This run uses the IHP SG13G2 PDK with a modified .lib file. The gates' delay, capacitance and power values were changed, so the results differ from those of the original IHP SG13G2. The other PDK files (.lef, .gds, wire RC) are unchanged.

===== src/rtl/wrr4_req_ctrl.sv =====
// wrr4_req_ctrl: doorbell-fed pending counters driving a 4-way WRR arbiter and streaming fixed-length TX bursts.
// Optional per-queue grant statistics are built when WRR4_REQ_STATS_EN is defined.
module wrr4_req_ctrl #(
  parameter int CNT_W = 4,
  parameter int BEATS = 4
) (
  input  logic        clk,
  input  logic        rst_n,
  input  logic        db_val,
  input  logic [1:0]  db_qid,
  output logic        db_drop,
  output logic        req_val,
  output logic        req0,
  output logic        req1,
  output logic        req2,
  output logic        req3,
  input  logic        gnt0,
  input  logic        gnt1,
  input  logic        gnt2,
  input  logic        gnt3,
  output logic        gnt_busy,
  output logic        gnt_err,
  output logic        tx_val,
  output logic [1:0]  tx_qid,
  output logic        tx_last,
  input  logic        tx_rdy,
  input  logic [1:0]  stat_sel,
  output logic [15:0] stat_cnt
);
  typedef enum logic {IDLE, XFER} state_t;
  state_t           r_state;
  logic [CNT_W-1:0] r_pend [4];
  logic [4:0]       r_beat;
  logic [1:0]       r_qid;
  logic             r_err, r_drop;
  logic [3:0]       w_gnt, w_req, w_inc, w_dec;
  logic [1:0]       w_idx;
  logic             w_legal, w_last;
  assign w_gnt   = {gnt3, gnt2, gnt1, gnt0};
  assign w_idx   = w_gnt[3] ? 2'd3 : w_gnt[2] ? 2'd2 : w_gnt[1] ? 2'd1 : 2'd0;
  assign w_legal = (r_state == IDLE) && (w_gnt != 4'd0) && ((w_gnt & (w_gnt - 4'd1)) == 4'd0) && w_req[w_idx];
  assign w_last  = (r_beat == 5'(BEATS - 1));
  always_comb begin
    w_req = '0;
    w_inc = '0;
    w_dec = '0;
    for (int i = 0; i < 4; i++) begin
      w_req[i] = (r_pend[i] != '0);
      w_inc[i] = db_val && (db_qid == 2'(i));
      w_dec[i] = w_legal && (w_idx == 2'(i));
    end
  end
  // Same-cycle increment and decrement cancel; a saturated counter drops the doorbell.
  always_ff @(posedge clk or negedge rst_n) begin
    if (!rst_n) begin
      for (int i = 0; i < 4; i++) r_pend[i] <= '0;
      r_drop <= 1'b0;
    end else begin
      for (int i = 0; i < 4; i++)
        if (w_inc[i] && !w_dec[i] && r_pend[i] != '1) r_pend[i] <= r_pend[i] + 1'b1;
        else if (w_dec[i] && !w_inc[i]) r_pend[i] <= r_pend[i] - 1'b1;
      r_drop <= db_val && !w_dec[db_qid] && (r_pend[db_qid] == '1);
    end
  end
  always_ff @(posedge clk or negedge rst_n) begin
    if (!rst_n) begin
      r_state <= IDLE;
      r_beat  <= '0;
      r_qid   <= '0;
      r_err   <= 1'b0;
    end else if (r_state == IDLE) begin
      if (w_legal) begin
        r_state <= XFER;
        r_qid   <= w_idx;
        r_beat  <= '0;
      end else if (w_gnt != 4'd0) r_err <= 1'b1;
    end else if (tx_rdy) begin
      r_beat <= r_beat + 5'd1;
      if (w_last) r_state <= IDLE;
    end
  end
  assign {req3, req2, req1, req0} = w_req;
  assign req_val  = |w_req;
  assign gnt_busy = (r_state == XFER);
  assign tx_val   = (r_state == XFER);
  assign tx_last  = (r_state == XFER) && w_last;
  assign tx_qid   = r_qid;
  assign gnt_err  = r_err;
  assign db_drop  = r_drop;
`ifdef WRR4_REQ_STATS_EN
  logic [15:0] r_stat [4];
  always_ff @(posedge clk or negedge rst_n) begin
    if (!rst_n) for (int i = 0; i < 4; i++) r_stat[i] <= '0;
    else if (w_legal) r_stat[w_idx] <= r_stat[w_idx] + 16'd1;
  end
  assign stat_cnt = r_stat[stat_sel];
`else
  logic w_unused_stat;
  assign w_unused_stat = ^stat_sel;
  assign stat_cnt = '0;
`endif
endmodule

===== config.mk =====
export PLATFORM = ihp-sg13g2
export DESIGN_NAME = wrr4_req_ctrl
export DESIGN_NICKNAME = d
export VERILOG_FILES = /design/src/rtl/wrr4_req_ctrl.sv
export SDC_FILE = /design/constraint.sdc
export NUM_CORES = 1
export LEC_CHECK = 0
export BUFFER_PORTS_ARGS = -buffer_cell sg13g2_buf_1
export CELL_PAD_IN_SITES_DETAIL_PLACEMENT = 1
export CELL_PAD_IN_SITES_GLOBAL_PLACEMENT = 1
export CORE_AREA = 20 20 104 140
export CTS_CLUSTER_DIAMETER = 40
export CTS_CLUSTER_SIZE = 6
export DETAILED_ROUTE_END_ITERATION = 6
export DIE_AREA = 0 0 124 160
export GPL_ROUTABILITY_DRIVEN = 0
export GPL_TIMING_DRIVEN = 0
export LIB_FILES = /design/modified/sg13g2_stdcell_typ_1p20V_25C.lib
export PLACE_DENSITY_LB_ADDON = 0.3
export RECOVER_POWER = 50
export SETUP_SLACK_MARGIN = 0.05
export SLEW_MARGIN = 20
export SYNTH_ARGS = -nofsm -noshare
export SYNTH_HDL_FRONTEND = slang
export SYNTH_SLANG_ARGS = --single-unit

===== constraint.sdc =====
create_clock -name clk -period 1.9 [get_ports clk]
set_clock_uncertainty 0.05 [all_clocks]
set_input_delay 0.19 -clock clk [delete_from_list [all_inputs] [get_ports clk]]
set_output_delay 0.19 -clock clk [all_outputs]
set_load 0.005 [all_outputs]

===== ihp-sg13g2_excerpts/config.mk =====
# Excerpt of ihp-sg13g2/config.mk
# The design's config.mk overrides what is set with ?=.
export DONT_USE_CELLS += \
sg13g2_lgcp_1 \
sg13g2_sighold \
sg13g2_slgcp_1 \
sg13g2_dfrbp_2
export MIN_ROUTING_LAYER    ?= Metal2
export MAX_ROUTING_LAYER    ?= Metal5

===== ihp-sg13g2_excerpts/tech.lef =====
# Excerpt of ihp-sg13g2/lef/sg13g2_tech.lef
LAYER Metal2
  TYPE ROUTING ;
  DIRECTION VERTICAL ;
  PITCH 0.48 ;
  WIDTH 0.20 ;
END Metal2
LAYER Metal3
  TYPE ROUTING ;
  DIRECTION HORIZONTAL ;
  PITCH 0.42 ;
  WIDTH 0.20 ;
END Metal3
LAYER Metal4
  TYPE ROUTING ;
  DIRECTION VERTICAL ;
  PITCH 0.48 ;
  WIDTH 0.20 ;
END Metal4
LAYER Metal5
  TYPE ROUTING ;
  DIRECTION HORIZONTAL ;
  PITCH 0.42 ;
  WIDTH 0.20 ;
END Metal5
# Excerpt of ihp-sg13g2/lef/sg13g2_stdcell.lef
SITE CoreSite
  CLASS CORE ;
  SIZE 0.48 BY 3.78 ;
END CoreSite

===== ihp-sg13g2_excerpts/setRC.tcl =====
# Excerpt of ihp-sg13g2/setRC.tcl
# Resistance in kohm and capacitance in pF, per um of wire. Final timing uses extracted values instead.
set_layer_rc -layer Metal2 -resistance 2.53519E-03 -capacitance 1.69121E-04
set_layer_rc -layer Metal3 -resistance 1.54329E-03 -capacitance 1.82832E-04
set_layer_rc -layer Metal4 -resistance 6.31424E-04 -capacitance 1.66454E-04
set_layer_rc -layer Metal5 -resistance 6.84051E-04 -capacitance 8.57431E-05
set_wire_rc -signal -resistance 2.07259E-03 -capacitance 1.73072E-04
set_wire_rc -clock -resistance 2.48603E-03 -capacitance 1.44812E-04

===== ihp-sg13g2_excerpts/modified/cells.lib =====
/* Modified .lib (not the original IHP SG13G2 values) */
/* An excerpt, not the whole library; the values are the modified ones that the flow read. Cells:
   for some kinds of gate, the type with the most instances after synthesis of the first run. It
   also covers part of the worst setup path after synthesis of the first run. Delay tables are given
   for some arcs of that path, cut to the rows and columns near its slews and loads. Of an arc's
   conditions, only those that set its delay on the path are kept. The other tables are samples, cut
   to their first index points. Other cells, attributes and tables are omitted. */
/* /design/modified/sg13g2_stdcell_typ_1p20V_25C.lib (modified) */
library (sg13g2_stdcell_typ_1p20V_25C) {
  delay_model : table_lookup;
  capacitive_load_unit (1,pf);
  leakage_power_unit : "1pW";
  time_unit : "1ns";
  voltage_unit : "1V";
  nom_voltage : 1.2;
  power_lut_template (POWER_7x7ds1) {
    variable_1 : input_transition_time;
    variable_2 : total_output_net_capacitance;
  }
  lu_table_template (TIMING_DELAY_7x7ds1) {
    variable_1 : input_net_transition;
    variable_2 : total_output_net_capacitance;
  }
  power_lut_template (passive_POWER_7x1ds1) {
    variable_1 : input_transition_time;
  }
  cell (sg13g2_a21oi_1) {
    area : 9.072;
    cell_leakage_power : 83.5682;
    pin (Y) {
      direction : "output";
      function : "!((A1*A2)+B1)";
    }
    pin (A1) {
      direction : "input";
      capacitance : 0.0029235;
    }
    pin (A2) {
      direction : "input";
      capacitance : 0.00295801;
    }
    pin (B1) {
      direction : "input";
      capacitance : 0.00279194;
    }
  }
  cell (sg13g2_a221oi_1) {
    area : 14.5152;
    pin (Y) {
      direction : "output";
      function : "!((A1*A2)+(B1*B2)+C1)";
      timing () {
        related_pin : "A1";
        timing_sense : negative_unate;
        timing_type : combinational;
        when : "(A2 * !B1 * !B2 * !C1)";
        cell_fall (TIMING_DELAY_7x7ds1) {
          index_1 ("0.0186, 0.0966, 0.174");
          index_2 ("0.001, 0.0234");
          values ( \
            "0.0620866, 0.183195", \
            "0.105791, 0.234163", \
            "0.13518, 0.280745" \
          );
        }
      }
    }
    pin (A1) {
      direction : "input";
      capacitance : 0.00287755;
    }
    pin (A2) {
      direction : "input";
      capacitance : 0.0029124;
    }
    pin (B1) {
      direction : "input";
      capacitance : 0.00283679;
    }
    pin (B2) {
      direction : "input";
      capacitance : 0.00292997;
    }
    pin (C1) {
      direction : "input";
      capacitance : 0.00277022;
    }
  }
  cell (sg13g2_and2_1) {
    area : 9.072;
    cell_leakage_power : 118.345;
    pin (X) {
      direction : "output";
      function : "(A*B)";
      timing () {
        related_pin : "A";
        timing_sense : positive_unate;
        timing_type : combinational;
        cell_rise (TIMING_DELAY_7x7ds1) {
          index_1 ("0.0186, 0.0966");
          index_2 ("0.001, 0.0234");
          values ( \
            "0.0841978, 0.171554", \
            "0.125079, 0.213671" \
          );
        }
      }
    }
    pin (A) {
      direction : "input";
      capacitance : 0.00233916;
    }
    pin (B) {
      direction : "input";
      capacitance : 0.00233323;
    }
  }
  cell (sg13g2_buf_1) {
    area : 7.2576;
    cell_leakage_power : 109.214;
    pin (X) {
      direction : "output";
      function : "A";
      internal_power () {
        related_pin : "A";
        rise_power (POWER_7x7ds1) {
          index_1 ("0.0186, 0.0966");
          index_2 ("0.001, 0.0234, 0.039");
          values ( \
            "0.00514298, 0.00551198, 0.0055025", \
            "0.00489874, 0.0052012, 0.00527032" \
          );
        }
      }
    }
    pin (A) {
      direction : "input";
      capacitance : 0.00215022;
    }
  }
  cell (sg13g2_buf_2) {
    area : 9.072;
    pin (X) {
      direction : "output";
      function : "A";
      timing () {
        related_pin : "A";
        timing_sense : positive_unate;
        timing_type : combinational;
        cell_rise (TIMING_DELAY_7x7ds1) {
          index_1 ("0.0186, 0.0966, 0.174");
          index_2 ("0.001, 0.0468");
          values ( \
            "0.0616751, 0.138822", \
            "0.102859, 0.181195", \
            "0.129506, 0.209472" \
          );
        }
      }
    }
    pin (A) {
      direction : "input";
      capacitance : 0.0024883;
    }
  }
  cell (sg13g2_dfrbpq_1) {
    area : 48.9888;
    cell_leakage_power : 781.089;
    pin (Q) {
      direction : "output";
      function : "IQ";
      timing () {
        related_pin : "CLK";
        timing_sense : non_unate;
        timing_type : rising_edge;
        cell_rise (TIMING_DELAY_7x7ds1) {
          index_1 ("0.0186, 0.0966");
          index_2 ("0.001, 0.0234");
          values ( \
            "0.278235, 0.39437", \
            "0.345112, 0.46227" \
          );
        }
      }
    }
    pin (CLK) {
      direction : "input";
      capacitance : 0.00202187;
      internal_power () {
        rise_power (passive_POWER_7x1ds1) {
          index_1 ("0.0186, 0.0966");
          values ( \
            "0.0101631, 0.00980766" \
          );
        }
      }
    }
    pin (D) {
      direction : "input";
      capacitance : 0.00103632;
    }
    pin (RESET_B) {
      direction : "input";
      capacitance : 0.00371326;
    }
    ff (IQ,IQN) {
      clear : "RESET_B'";
      clocked_on : "CLK";
      next_state : "D";
    }
  }
  cell (sg13g2_inv_1) {
    area : 5.4432;
    cell_leakage_power : 49.7725;
    pin (Y) {
      direction : "output";
      function : "!(A)";
      timing () {
        related_pin : "A";
        timing_sense : negative_unate;
        timing_type : combinational;
        cell_rise (TIMING_DELAY_7x7ds1) {
          index_1 ("0.0186, 0.0966, 0.174");
          index_2 ("0.001, 0.0234");
          values ( \
            "0.0257059, 0.106121", \
            "0.0497917, 0.159224", \
            "0.0618241, 0.201288" \
          );
        }
      }
    }
    pin (A) {
      direction : "input";
      capacitance : 0.00189252;
    }
  }
  cell (sg13g2_mux2_1) {
    area : 18.144;
    cell_leakage_power : 278.363;
    pin (X) {
      direction : "output";
      function : "(!S*A0)+(S*A1)";
      timing () {
        related_pin : "A0";
        timing_sense : positive_unate;
        timing_type : combinational;
        cell_rise (TIMING_DELAY_7x7ds1) {
          index_1 ("0.0186, 0.0966");
          index_2 ("0.001, 0.0234, 0.039");
          values ( \
            "0.103424, 0.195873, 0.253983", \
            "0.149915, 0.242799, 0.301036" \
          );
        }
      }
    }
    pin (A0) {
      direction : "input";
      capacitance : 0.00180736;
    }
    pin (A1) {
      direction : "input";
      capacitance : 0.001875;
    }
    pin (S) {
      direction : "input";
      capacitance : 0.0032827;
    }
  }
  cell (sg13g2_nand2_1) {
    area : 7.2576;
    cell_leakage_power : 70.6837;
    pin (Y) {
      direction : "output";
      function : "!(A*B)";
      timing () {
        related_pin : "A";
        timing_sense : negative_unate;
        timing_type : combinational;
        cell_rise (TIMING_DELAY_7x7ds1) {
          index_1 ("0.0186, 0.0966");
          index_2 ("0.001, 0.0234");
          values ( \
            "0.039075, 0.1494", \
            "0.0751736, 0.222762" \
          );
        }
      }
    }
    pin (A) {
      direction : "input";
      capacitance : 0.00242418;
    }
    pin (B) {
      direction : "input";
      capacitance : 0.00250162;
    }
  }
  cell (sg13g2_nor2_1) {
    area : 7.2576;
    cell_leakage_power : 80.4358;
    pin (Y) {
      direction : "output";
      function : "!(A+B)";
    }
    pin (A) {
      direction : "input";
      capacitance : 0.00209807;
    }
    pin (B) {
      direction : "input";
      capacitance : 0.00201415;
    }
  }
  cell (sg13g2_nor4_2) {
    area : 21.7728;
    pin (Y) {
      direction : "output";
      function : "!(A+B+C+D)";
      timing () {
        related_pin : "A";
        timing_sense : negative_unate;
        timing_type : combinational;
        cell_rise (TIMING_DELAY_7x7ds1) {
          index_1 ("0.0966, 0.174");
          index_2 ("0.001, 0.0468, 0.078");
          values ( \
            "0.21319, 0.642907, 0.931573", \
            "0.23917, 0.67338, 0.962373" \
          );
        }
      }
    }
    pin (A) {
      direction : "input";
      capacitance : 0.00397363;
    }
    pin (B) {
      direction : "input";
      capacitance : 0.00394484;
    }
    pin (C) {
      direction : "input";
      capacitance : 0.00391372;
    }
    pin (D) {
      direction : "input";
      capacitance : 0.00381844;
    }
  }
  cell (sg13g2_o21ai_1) {
    area : 9.072;
    cell_leakage_power : 139.304;
    pin (Y) {
      direction : "output";
      function : "!((A1+A2)*B1)";
      timing () {
        related_pin : "A1";
        timing_sense : negative_unate;
        timing_type : combinational;
        cell_rise (TIMING_DELAY_7x7ds1) {
          index_1 ("0.0186, 0.0966");
          index_2 ("0.001, 0.0234");
          values ( \
            "0.0875624, 0.292951", \
            "0.124906, 0.335402" \
          );
        }
      }
      internal_power () {
        related_pin : "B1";
        rise_power (POWER_7x7ds1) {
          index_1 ("0.0186, 0.0966");
          index_2 ("0.001, 0.0234");
          values ( \
            "0.00141543, 0.00184466", \
            "0.00128725, 0.0016474" \
          );
        }
      }
    }
    pin (A1) {
      direction : "input";
      capacitance : 0.00249495;
    }
    pin (A2) {
      direction : "input";
      capacitance : 0.00247204;
    }
    pin (B1) {
      direction : "input";
      capacitance : 0.00237513;
    }
  }
  cell (sg13g2_or2_1) {
    area : 9.072;
    cell_leakage_power : 172.343;
    pin (X) {
      direction : "output";
      function : "(A+B)";
      timing () {
        related_pin : "B";
        timing_sense : positive_unate;
        timing_type : combinational;
        cell_fall (TIMING_DELAY_7x7ds1) {
          index_1 ("0.0186, 0.0966, 0.174, 0.3294");
          index_2 ("0.001, 0.0234");
          values ( \
            "0.15913, 0.278971", \
            "0.218257, 0.339699", \
            "0.260193, 0.384437", \
            "0.321367, 0.451197" \
          );
        }
      }
    }
    pin (A) {
      direction : "input";
      capacitance : 0.00195031;
    }
    pin (B) {
      direction : "input";
      capacitance : 0.00181472;
    }
  }
  cell (sg13g2_tielo) {
    area : 7.2576;
    cell_leakage_power : 52.6417;
    pin (L_LO) {
      direction : "output";
      function : "0";
    }
  }
  cell (sg13g2_xnor2_1) {
    area : 14.5152;
    cell_leakage_power : 202.558;
    pin (Y) {
      direction : "output";
      function : "!(A^B)";
      timing () {
        related_pin : "A";
        timing_sense : non_unate;
        timing_type : combinational;
        cell_rise (TIMING_DELAY_7x7ds1) {
          index_1 ("0.0186, 0.0966, 0.174");
          index_2 ("0.001, 0.0234, 0.039");
          values ( \
            "0.0592917, 0.203192, 0.301218", \
            "0.0893122, 0.238255, 0.336678", \
            "0.107961, 0.26854, 0.367813" \
          );
        }
      }
    }
    pin (A) {
      direction : "input";
      capacitance : 0.00477852;
    }
    pin (B) {
      direction : "input";
      capacitance : 0.00432506;
    }
  }
}

# results with the modified .lib
Cells and area after synthesis of the first run, for the excerpt's cell types
{ "synth_cells_by_type": {"columns": ["cell", "count", "total_area_um2"], "rows": [
  ["dfrbpq_1", 26, 1273.7],
  ["buf_1", 21, 152.4],
  ["o21ai_1", 20, 181.4],
  ["nor2_1", 18, 130.6],
  ["nand2_1", 15, 108.9],
  ["a21oi_1", 14, 127.0],
  ["and2_1", 11, 99.8],
  ["inv_1", 10, 54.4],
  ["or2_1", 6, 54.4],
  ["a221oi_1", 5, 72.6],
  ["mux2_1", 4, 72.6],
  ["buf_2", 3, 27.2],
  ["xnor2_1", 2, 29.0],
  ["nor4_2", 1, 21.8],
  ["tielo", 1, 7.3],
  ["other types (16)", 79, 899.8],
  ["total", 236, 3312.9]
]} }

Slew, load and delay along the worst setup path after synthesis of the first run
OpenSTA, ideal clock, no wires.
{ "synth_path_start": {"path_type": "register to register", "launch_clock_arrival_ns": 0.0000} }
{ "synth_arcs": {"columns": ["cell", "pins", "edge_in_out", "in_slew_ns", "fanout", "load_pF", "cell_delay_ns", "out_arrival_ns"], "rows": [
  ["dfrbpq_1", "CLK->Q", "rise->rise", 0.0000, 10, 0.0225, 0.3736, 0.3736],
  ["or4_1", "A->X", "rise->rise", 0.1775, 1, 0.0025, 0.2705, 0.6442],
  ["buf_2", "A->X", "rise->rise", 0.0539, 5, 0.0143, 0.1029, 0.7471],
  ["a221oi_1", "A1->Y", "rise->fall", 0.0463, 1, 0.0040, 0.0943, 0.8414],
  ["nor4_2", "A->Y", "fall->rise", 0.0976, 10, 0.0235, 0.4248, 1.2662],
  ["a221oi_1", "B2->Y", "rise->fall", 0.3998, 1, 0.0018, 0.1737, 1.4399],
  ["or2_1", "B->X", "fall->fall", 0.1222, 1, 0.0010, 0.2323, 1.6722]
]} }
{ "synth_capture": {"t_arrival_ns": 1.6722, "required_ns": 1.6237, "setup_slack_ns": -0.0485} }

# results with the modified .lib
==> reports/summary.txt, run 1 <==
clock tree sinks: 26
post-layout util: 0.4442
Hold WS: 296.0 ps
post-synthesis instance total: 236
Metal3 wire length: 3308 um
Comb pwr share: 0.385
endpoints failing setup: 13
Synth Area per Inst: 14.04 um2
switch share: 0.2906
CTS tree: done
vias in the first global route: 1,896
synthesized flop and latch total: 26
xor and xnor area share after synthesis: 0.01314
placed cell area: 0.003683 mm2
clock root buffer: buf_4
CP Max Fanout: 5
simple-gate share of the synthesized area: 0.3390
num rows: 31
drt initial violations: 91
detailed-route via count: 2,002
clock latency on the worst-skew pair: 220 ps
core area: 0.009787 mm2
commonest non-fill, non-tap cell in the layout: buf_1
fin cells: 346
IO Count: 40
Antenna Nets Post-Route: 0
First-pass DRT Iterations: 4
initial antenna violation count: 0
VDD IR max: 3.012 mV
cts bufs inserted: 5
Tap Cells: 0
Mapped Area: 0.003313 mm2
Design Area, Final: 0.004347 mm2
first-pass GRT wire length: 12,400 um
Die W: 124 um
Leakage: 302.2 nW
pwr dens: 463.6 mW/mm2
multiplexer area fraction after synthesis: 0.02191
share of the synthesized area in the top cell type: 0.3845
Seq/Total Area, Yosys: 0.3845
DR WL Metal4: 143 um
largest net degree at the start of global routing: 9
worst slew pin tran: 408.2 ps
post-synth top area cell: dfrbpq_1
most frequent cells in the layout: buf_1, o21ai_1, tielo
Peak Freq: 474.8 MHz
routed wire length: 8423 um
Crit Path Class: reg2reg
Final Net Count: 357
final setup margin: -206.2 ps
Synth area leaders: dfrbpq_1, o21ai_1, buf_1, nor2_1, a21oi_1
max-fanout violation count: 0
Min-Delay Path Class: in2reg
Worst Setup Start Kind: flop
sequential share of power: 0.508
Final Slew Violations: 0
grt total ovfl: 0
Clock Path Buffers: 2
cts hold-fix bufs: 0
max_cap viols: 0
H-tree depth: 2
Cells after DPL: 286
Layout Area Growth over Synthesis: 31.22%
relative slew slack: 0.8372
outcome: finished, violations left
failing checks: negative setup slack
Netlist cell types: 31
largest family of logic cells by synthesized area: simple AND/OR/NAND/NOR gates
Routed Metal2 length: 4948 um
Compound-Gate Fraction of Synth Area: 0.1549
RSZ-0062 raised after global routing: true
Final Cycle Share: 1.109
Total GRT Usage: 0.05471
HPWL after DPL: 5639 um
yosys warns: 1
WP data required: 1860 ps
fin crit period: 2106 ps
proportion of layout cells with a drive suffix above 1: 0.1763
wire length per cell: 24.34 um
Worst-path clk slew: 60 ps
IO buf count: 21
DR vias/cell: 5.786
n_diodes: 0
die extent in y: 160 um
Critical Path End Type: flop
P_int: 0.001429 W
Data arrival, critical path: 2060 ps
clock power share: 0.107
initial core utilization: 0.3385
DRC: 0
Final Hold Vio Count: 0
DIE AREA: 0.01984 mm2
P_sw: 0.0005857 W
[metrics by stage]
stage	total power [W]	worst slack (ps)	TNS (ps)
2_1_floorplan	0.001436	51.82	0
3_3_place_gp	0.001594	-507.0	-4102
3_5_place_dp	0.001632	-523.6	-5214
4_1_cts	0.001909	-169.5	-1010
5_1_grt	0.002149	-283.8	-3035
6_report	0.002015	-206.2	-1565
[path summary, 6_finish.rpt]
check | end | depth (start not counted) | start | slack [ps]
setup / recovery | gnt_err | 10 | r_pend[5] | -210
hold / removal | gnt_busy | 3 | tx_rdy | 300
setup reg to reg | gnt_err | 10 | r_pend[5] | -210
hold reg to reg | r_pend[2] | 1 | r_pend[2] | 450
max in group asynchronous | r_beat[0] | 3 | rst_n | 1050
min in group asynchronous | r_pend[12] | 2 | rst_n | 420
[routing by layer]
layer	GRT usage	vias up	share of wire
Metal1	-	1050	-
Metal2	0.1511	920	0.59
Metal3	0.07706	30	0.39
Metal5	0	-	0.0026
Metal4	0	2	0.017
[state kept, by name, indices dropped and copies added, names as in the netlist]
register / cells
db_drop: 1
gnt_busy: 1
gnt_err: 1
r_beat: 5
r_pend: 16
tx_qid: 2
[cells by family (layout without fill, tap and decap cells)]
group / after synthesis / after routing
AO/OA/AOI/OAI: 50 / 50
XOR/XNOR: 3 / 3
buffers and inverters: 35 / 130
flip-flops: 26 / 26
multiplexers: 4 / 4
other: 1 / 16
AND/OR/NAND/NOR: 117 / 117
[power by group through the flow]
stage | sequential, W | clock, W | combinational [W]
floorplan | 0.00104 | 0 | 0.000401
CTS | 0.00104 | 0.000221 | 0.000645
global route | 0.00104 | 0.000242 | 0.000866
finish | 0.00102 | 0.000216 | 0.000776
detailed placement | 0.00107 | 0 | 0.000563
global placement | 0.00108 | 0 | 0.000513
[critical path, cell delays in order, from the launching register on]
cell      delay (ps)
dfrbpq_2         360
buf_8             90
or4_1            360
buf_2            110
a221oi_1         240
nor4_2           140
buf_4            130
buf_1             90
buf_8             80
nor3_2            90
or2_1            160
[cell usage after synthesis, drive strengths merged]
master,n
o21ai,20
tielo,1
a221oi,5
a21oi,14
buf,25
nand3b,5
nand3,13
nand4,4
a22oi,4
dfrbpq,26
mux2,4
and3,3
xor2,1
nor3,14
nand2b,5
and4,1
inv,10
a21o,7
or4,5
or3,4
and2,11
xnor2,2
nor2,18
nand2,15
nor4,7
or2,6
nor2b,6
[area by class of cell]
type,count,area (um2)
multi-input combinational,174,1851
clock buffer,7,87.09
inverter,10,54.43
sequential,26,1299
tie,16,116.1
clock inverter,1,5.443
buffer,24,183.3
fill,752,5440
timing repair buffer,88,751.2
[what timing repair did]
item / CTS / global route
endpoints found under the hold margin: 0 / 0
setup buffers: 34 / 21
gates resized for setup: 30 / 23
endpoints found under the setup margin: 27 / 27
pin swaps: 20 / 26
(Power assumes the default switching activity.)
==> run 2: changes to the inputs <==
--- a/config.mk
+++ b/config.mk
@@ -8,11 +8,11 @@
 export BUFFER_PORTS_ARGS = -buffer_cell sg13g2_buf_1
 export CELL_PAD_IN_SITES_DETAIL_PLACEMENT = 1
 export CELL_PAD_IN_SITES_GLOBAL_PLACEMENT = 1
-export CORE_AREA = 20 20 104 140
+export CORE_AREA = 20 20 99 134
 export CTS_CLUSTER_DIAMETER = 40
 export CTS_CLUSTER_SIZE = 6
 export DETAILED_ROUTE_END_ITERATION = 6
-export DIE_AREA = 0 0 124 160
+export DIE_AREA = 0 0 119 154
 export GPL_ROUTABILITY_DRIVEN = 0
 export GPL_TIMING_DRIVEN = 0
 export LIB_FILES = /design/modified/sg13g2_stdcell_typ_1p20V_25C.lib
# results with the modified .lib
==> run 2 against run 1 <==
Final area decreased by 1.1%. Clock power decreased by 2%. Routed wire length decreased by 1.2%. The run still ends with negative setup slack unresolved.
==> reports/summary.txt, run 2 (same netlist as run 1, synthesis figures left out) <==
outcome: finished, violations left
failing checks: negative setup slack
grt total ovfl: 0
IO buf count: 21
wire length per cell: 23.99 um
First-pass DRT Iterations: 4
max_cap viols: 0
DR vias/cell: 5.847
Final Slew Violations: 0
worst slack, placed: -502.5 ps
Data arrival, critical path: 2080 ps
Final Hold Vio Count: 0
worst reg2reg path depth: 7
WHS Path Cells: 3
Tap Cells: 0
Worst Setup Start Kind: flop
cts bufs inserted: 5
Crit Path Class: reg2reg
clock latency on the worst-skew pair: 210 ps
n_diodes: 0
clock root buffer: buf_4
CP Max Fanout: 5
worst slew pin tran: 354.9 ps
final setup margin: -239.0 ps
Cells after DPL: 286
H-tree depth: 2
Fill cells: 649
reg2reg start: r_pend[11]
detailed-route via count: 2,029
worst reg2reg setup slack: -240 ps
register area: 0.001301 mm2
Min-Delay Path Class: in2reg
Critical Path End Type: flop
pwr dens: 466.0 mW/mm2
register bank with the most flops: r_pend
max FFs per register: 16
endpoints failing setup: 16
DRC: 0
DR WL Metal4: 315 um
HPWL after DPL: 5600 um
CTS tree: done
VDD IR max: 3.606 mV
area of the multi-input gates: 0.001847 mm2
Antenna Nets Post-Route: 0
Peak Freq: 467.5 MHz
RSZ-0062 raised after global routing: true
Worst-path clk slew: 50 ps
drt initial violations: 96
die extent in y: 154 um
first-pass GRT wire length: 12,230 um
fin cells: 347
core area: 0.008629 mm2
Metal3 wire length: 3272 um
WP data required: 1840 ps
routed wire length: 8324 um
Hold Crit Start: tx_rdy
proportion of layout cells with a drive suffix above 1: 0.1585
r2r endpoint: db_drop
Leakage: 240.6 nW
Routed Metal2 length: 4736 um
most frequent cells in the layout: buf_1, o21ai_1, tielo
relative slew slack: 0.8585
Total GRT Usage: 0.05884
DIE AREA: 0.01833 mm2
vias in the first global route: 1,923
fin crit period: 2139 ps
Die W: 119 um
max-fanout violation count: 0
Final Net Count: 358
commonest non-fill, non-tap cell in the layout: buf_1
setup_tns: -1384 ps
initial core utilization: 0.3839
Clock Path Buffers: 2
Final Cycle Share: 1.126
Hold Path Sink: gnt_busy
initial antenna violation count: 0
clock tree sinks: 26
num rows: 29
IO Count: 40
Layout Area Growth over Synthesis: 29.79%
largest net degree at the start of global routing: 9
run 2: stage by stage:
step / hold WS (ps) / instance area [um2] / total power, W / utilization
after floorplan: 311.5 / 3429 / 0.001436 / -
after global placement: 455.4 / 3582 / 0.001590 / 0.4151
after detailed placement: 462.1 / 3683 / 0.001627 / 0.4268
after CTS: 295.9 / 3974 / 0.001867 / 0.4605
after global routing: 318.8 / 4300 / 0.002141 / 0.4983
final: 302.6 / 4300 / 0.002004 / 0.4983
run 2: critical path, cell delays in order, from the launching register on:
cell and delay [ps]:
dfrbpq_2 360, or4_1 400, buf_2 140, nor4_2 270, nor4_2 150, buf_2 130
a221oi_1 190, or2_1 240
run 2: how the worst max path moves through the flow:
stage / start / endpoint / slack [ps] / cells past startpoint
6_report: r_pend[11] / db_drop / -240 / 7
5_1_grt: r_pend[11] / db_drop / -310 / 7
4_1_cts: r_pend[5] / db_drop / -190 / 8
3_5_place_dp: r_pend[5] / db_drop / -500 / 9
3_3_place_gp: r_pend[15] / db_drop / -510 / 6
2_1_floorplan: r_pend[15] / db_drop / 50 / 6
run 2: power by group:
part / total [W] / internal [W] / switching (W)
Combinational: 0.000759 / 0.000379 / 0.000380
Sequential: 0.00103 / 0.000941 / 0.0000926
Clock: 0.000211 / 0.0000991 / 0.000111
Total: 0.00200 / 0.00142 / 0.000584
run 2: layout make-up:
class,instances,area share
repair buffers,89,0.1641
clock buffers,7,0.02025
clock inverters,1,0.001266
plain buffers,24,0.04262
multi-input cells,174,0.4295
inverters,10,0.01266
flip-flops and latches,26,0.3025
tie cells,16,0.02700
run 2: metal layers:
layer	part of all wire	up-vias	GRT usage
Metal5	0	-	0
Metal2	0.57	936	0.1621
Metal4	0.038	0	0
Metal1	-	1047	-
Metal3	0.39	46	0.08319
run 2: repair_timing:
action / CTS / global route
setup endpoints to repair: 27 / 28
hold buffers: 0 / 0
setup buffers: 23 / 31
pin swaps: 15 / 36
gates resized for setup: 21 / 23
==> run 3: changes to the inputs <==
--- a/config.mk
+++ b/config.mk
@@ -19,6 +19,7 @@
 export PLACE_DENSITY_LB_ADDON = 0.3
 export RECOVER_POWER = 50
 export SETUP_SLACK_MARGIN = 0.05
+export SKIP_CTS_REPAIR_TIMING = 1
 export SLEW_MARGIN = 20
 export SYNTH_ARGS = -nofsm -noshare
 export SYNTH_HDL_FRONTEND = slang
# results with the modified .lib
==> run 3 against run 2 <==
The run still ends with negative setup slack unresolved. Power increased by 0.69%. Final cell count decreased by 3.7%. Final area down 1.6%. Largest power group unchanged.
==> reports/summary.txt, run 3 (same netlist as run 1, synthesis figures left out) <==
Final Hold Vio Count: 0
final setup margin: -385.4 ps
routed wire length: 7982 um
worst path buffer plus inverter count: 4
CP max stage delay: 370 ps
proportion of layout cells with a drive suffix above 1: 0.1497
num rows: 29
P_sw: 0.0005701 W
clock power share: 0.103
DR vias/cell: 5.769
clock tree sinks: 26
cts bufs inserted: 5
failing checks: negative setup slack
commonest non-fill, non-tap cell in the layout: buf_1
core area: 0.008629 mm2
CTS tree: done
Min-Delay Path Class: in2reg
VDD IR max: 3.580 mV
first-pass GRT wire length: 11,340 um
switch share: 0.2826
P_int: 0.001447 W
Crit Path Class: reg2reg
Worst Setup Start Kind: flop
Critical Path End Type: flop
Leakage: 246.6 nW
CP max-delay cell: or4_1
placed cell area: 0.003683 mm2
Design Area, Final: 0.004231 mm2
Antenna Nets Post-Route: 0
CP Max Fanout: 4
worst slew pin tran: 346.1 ps
IO Count: 40
outcome: finished, violations left
Comb pwr share: 0.370
vias in the first global route: 1,803
crit path from: r_pend[5]
Die W: 119 um
RSZ-0062 raised after global routing: true
DRC: 0
fin crit period: 2285 ps
Total GRT Usage: 0.05440
initial antenna violation count: 0
die extent in y: 154 um
WP data required: 1840 ps
most frequent cells in the layout: buf_1, o21ai_1, tielo
endpoints failing setup: 15
total power: 0.002018 W
sequential share of power: 0.526
Data arrival, critical path: 2230 ps
grt total ovfl: 0
max FFs per register: 16
H-tree depth: 2
initial core utilization: 0.3839
Final Net Count: 345
reg2reg start: r_pend[5]
relative slew slack: 0.8620
n_diodes: 0
crit-path leading delay family: simple AND/OR/NAND/NOR gates
First-pass DRT Iterations: 4
clock latency on the worst-skew pair: 210 ps
detailed-route via count: 1,927
DIE AREA: 0.01833 mm2
HPWL after DPL: 5600 um
max_cap viols: 0
wire length per cell: 23.90 um
Fill cells: 656
IO buf count: 21
Final Cycle Share: 1.203
register bank with the most flops: r_pend
Layout Area Growth over Synthesis: 27.71%
pwr dens: 476.8 mW/mm2
max-fanout violation count: 0
Hold Crit Start: tx_rdy
Worst-path clk slew: 50 ps
Final Slew Violations: 0
Clock Path Buffers: 2
crit-path cells: buf_16 -> buf_16 -> or4_1 -> buf_2 -> a221oi_1 -> nor4_2 -> buf_2 -> a221oi_1 -> or2_1
Tap Cells: 0
Hold WS: 307.5 ps
Peak Freq: 437.6 MHz
drt initial violations: 106
clock root buffer: buf_4
largest net degree at the start of global routing: 9
-- run 3: changes by cell type in the layout (fill, tap and decap cells not counted), sizes merged --
cell / previous run / this run
buf: 120 / 107
-- run 3: tightest hold or removal path, delay by kind of cell --
family,cells,cell delay (ps)
buffers and inverters,1,80
and+or+nand+nor,1,70
AOI/OAI and AO/OA,1,120
-- run 3: metal layers --
| layer | up-vias | wire [um] | global-route usage |
|---|---|---|---|
| Metal5 | - | 0 | 0 |
| Metal4 | 0 | 240 | 0 |
| Metal3 | 39 | 3150 | 0.08024 |
| Metal2 | 865 | 4591 | 0.1455 |
| Metal1 | 1023 | - | - |
-- run 3: power groups by stage --
stage,clock network (W),registers (W),logic [W]
floorplan,0,0.00104,0.000401
global placement,0,0.00108,0.000512
detailed placement,0,0.00107,0.000559
CTS,0.000215,0.00106,0.000563
global route,0.000232,0.00108,0.000833
finish,0.000208,0.00106,0.000747
-- run 3: area by class of cell --
type / count / area, um2 / area share
inverters: 10 / 54.43 / 0.01286
tie cells: 16 / 116.1 / 0.02744
repair buffers: 75 / 604.2 / 0.1428
clock inverters: 1 / 5.443 / 0.001286
multi-input cells: 174 / 1838 / 0.4344
flip-flops and latches: 26 / 1297 / 0.3066
plain buffers: 25 / 228.6 / 0.05403
clock buffers: 7 / 87.09 / 0.02058
-- run 3: worst paths after layout --
path	end	slack, ps	depth (start not counted)
min in group asynchronous	r_pend[9]	430	2
worst max-delay path	db_drop	-390	9
max in group asynchronous	gnt_err	780	4
worst max register to register	db_drop	-390	9
worst min register to register	tx_qid[0]	470	2
worst min-delay path	gnt_busy	310	3
-- run 3: per-stage QoR --
step / setup slack [ps] / TNS (ps) / util / cells
final: -385.4 / -2798 / 0.4903 / 334
after global routing: -492.9 / -5279 / 0.4903 / 334
after CTS: -554.0 / -5520 / 0.4376 / 294
after detailed placement: -502.5 / -4513 / 0.4268 / 286
after global placement: -510.2 / -4189 / 0.4151 / 272
after floorplan: 51.82 / 0 / - / 251
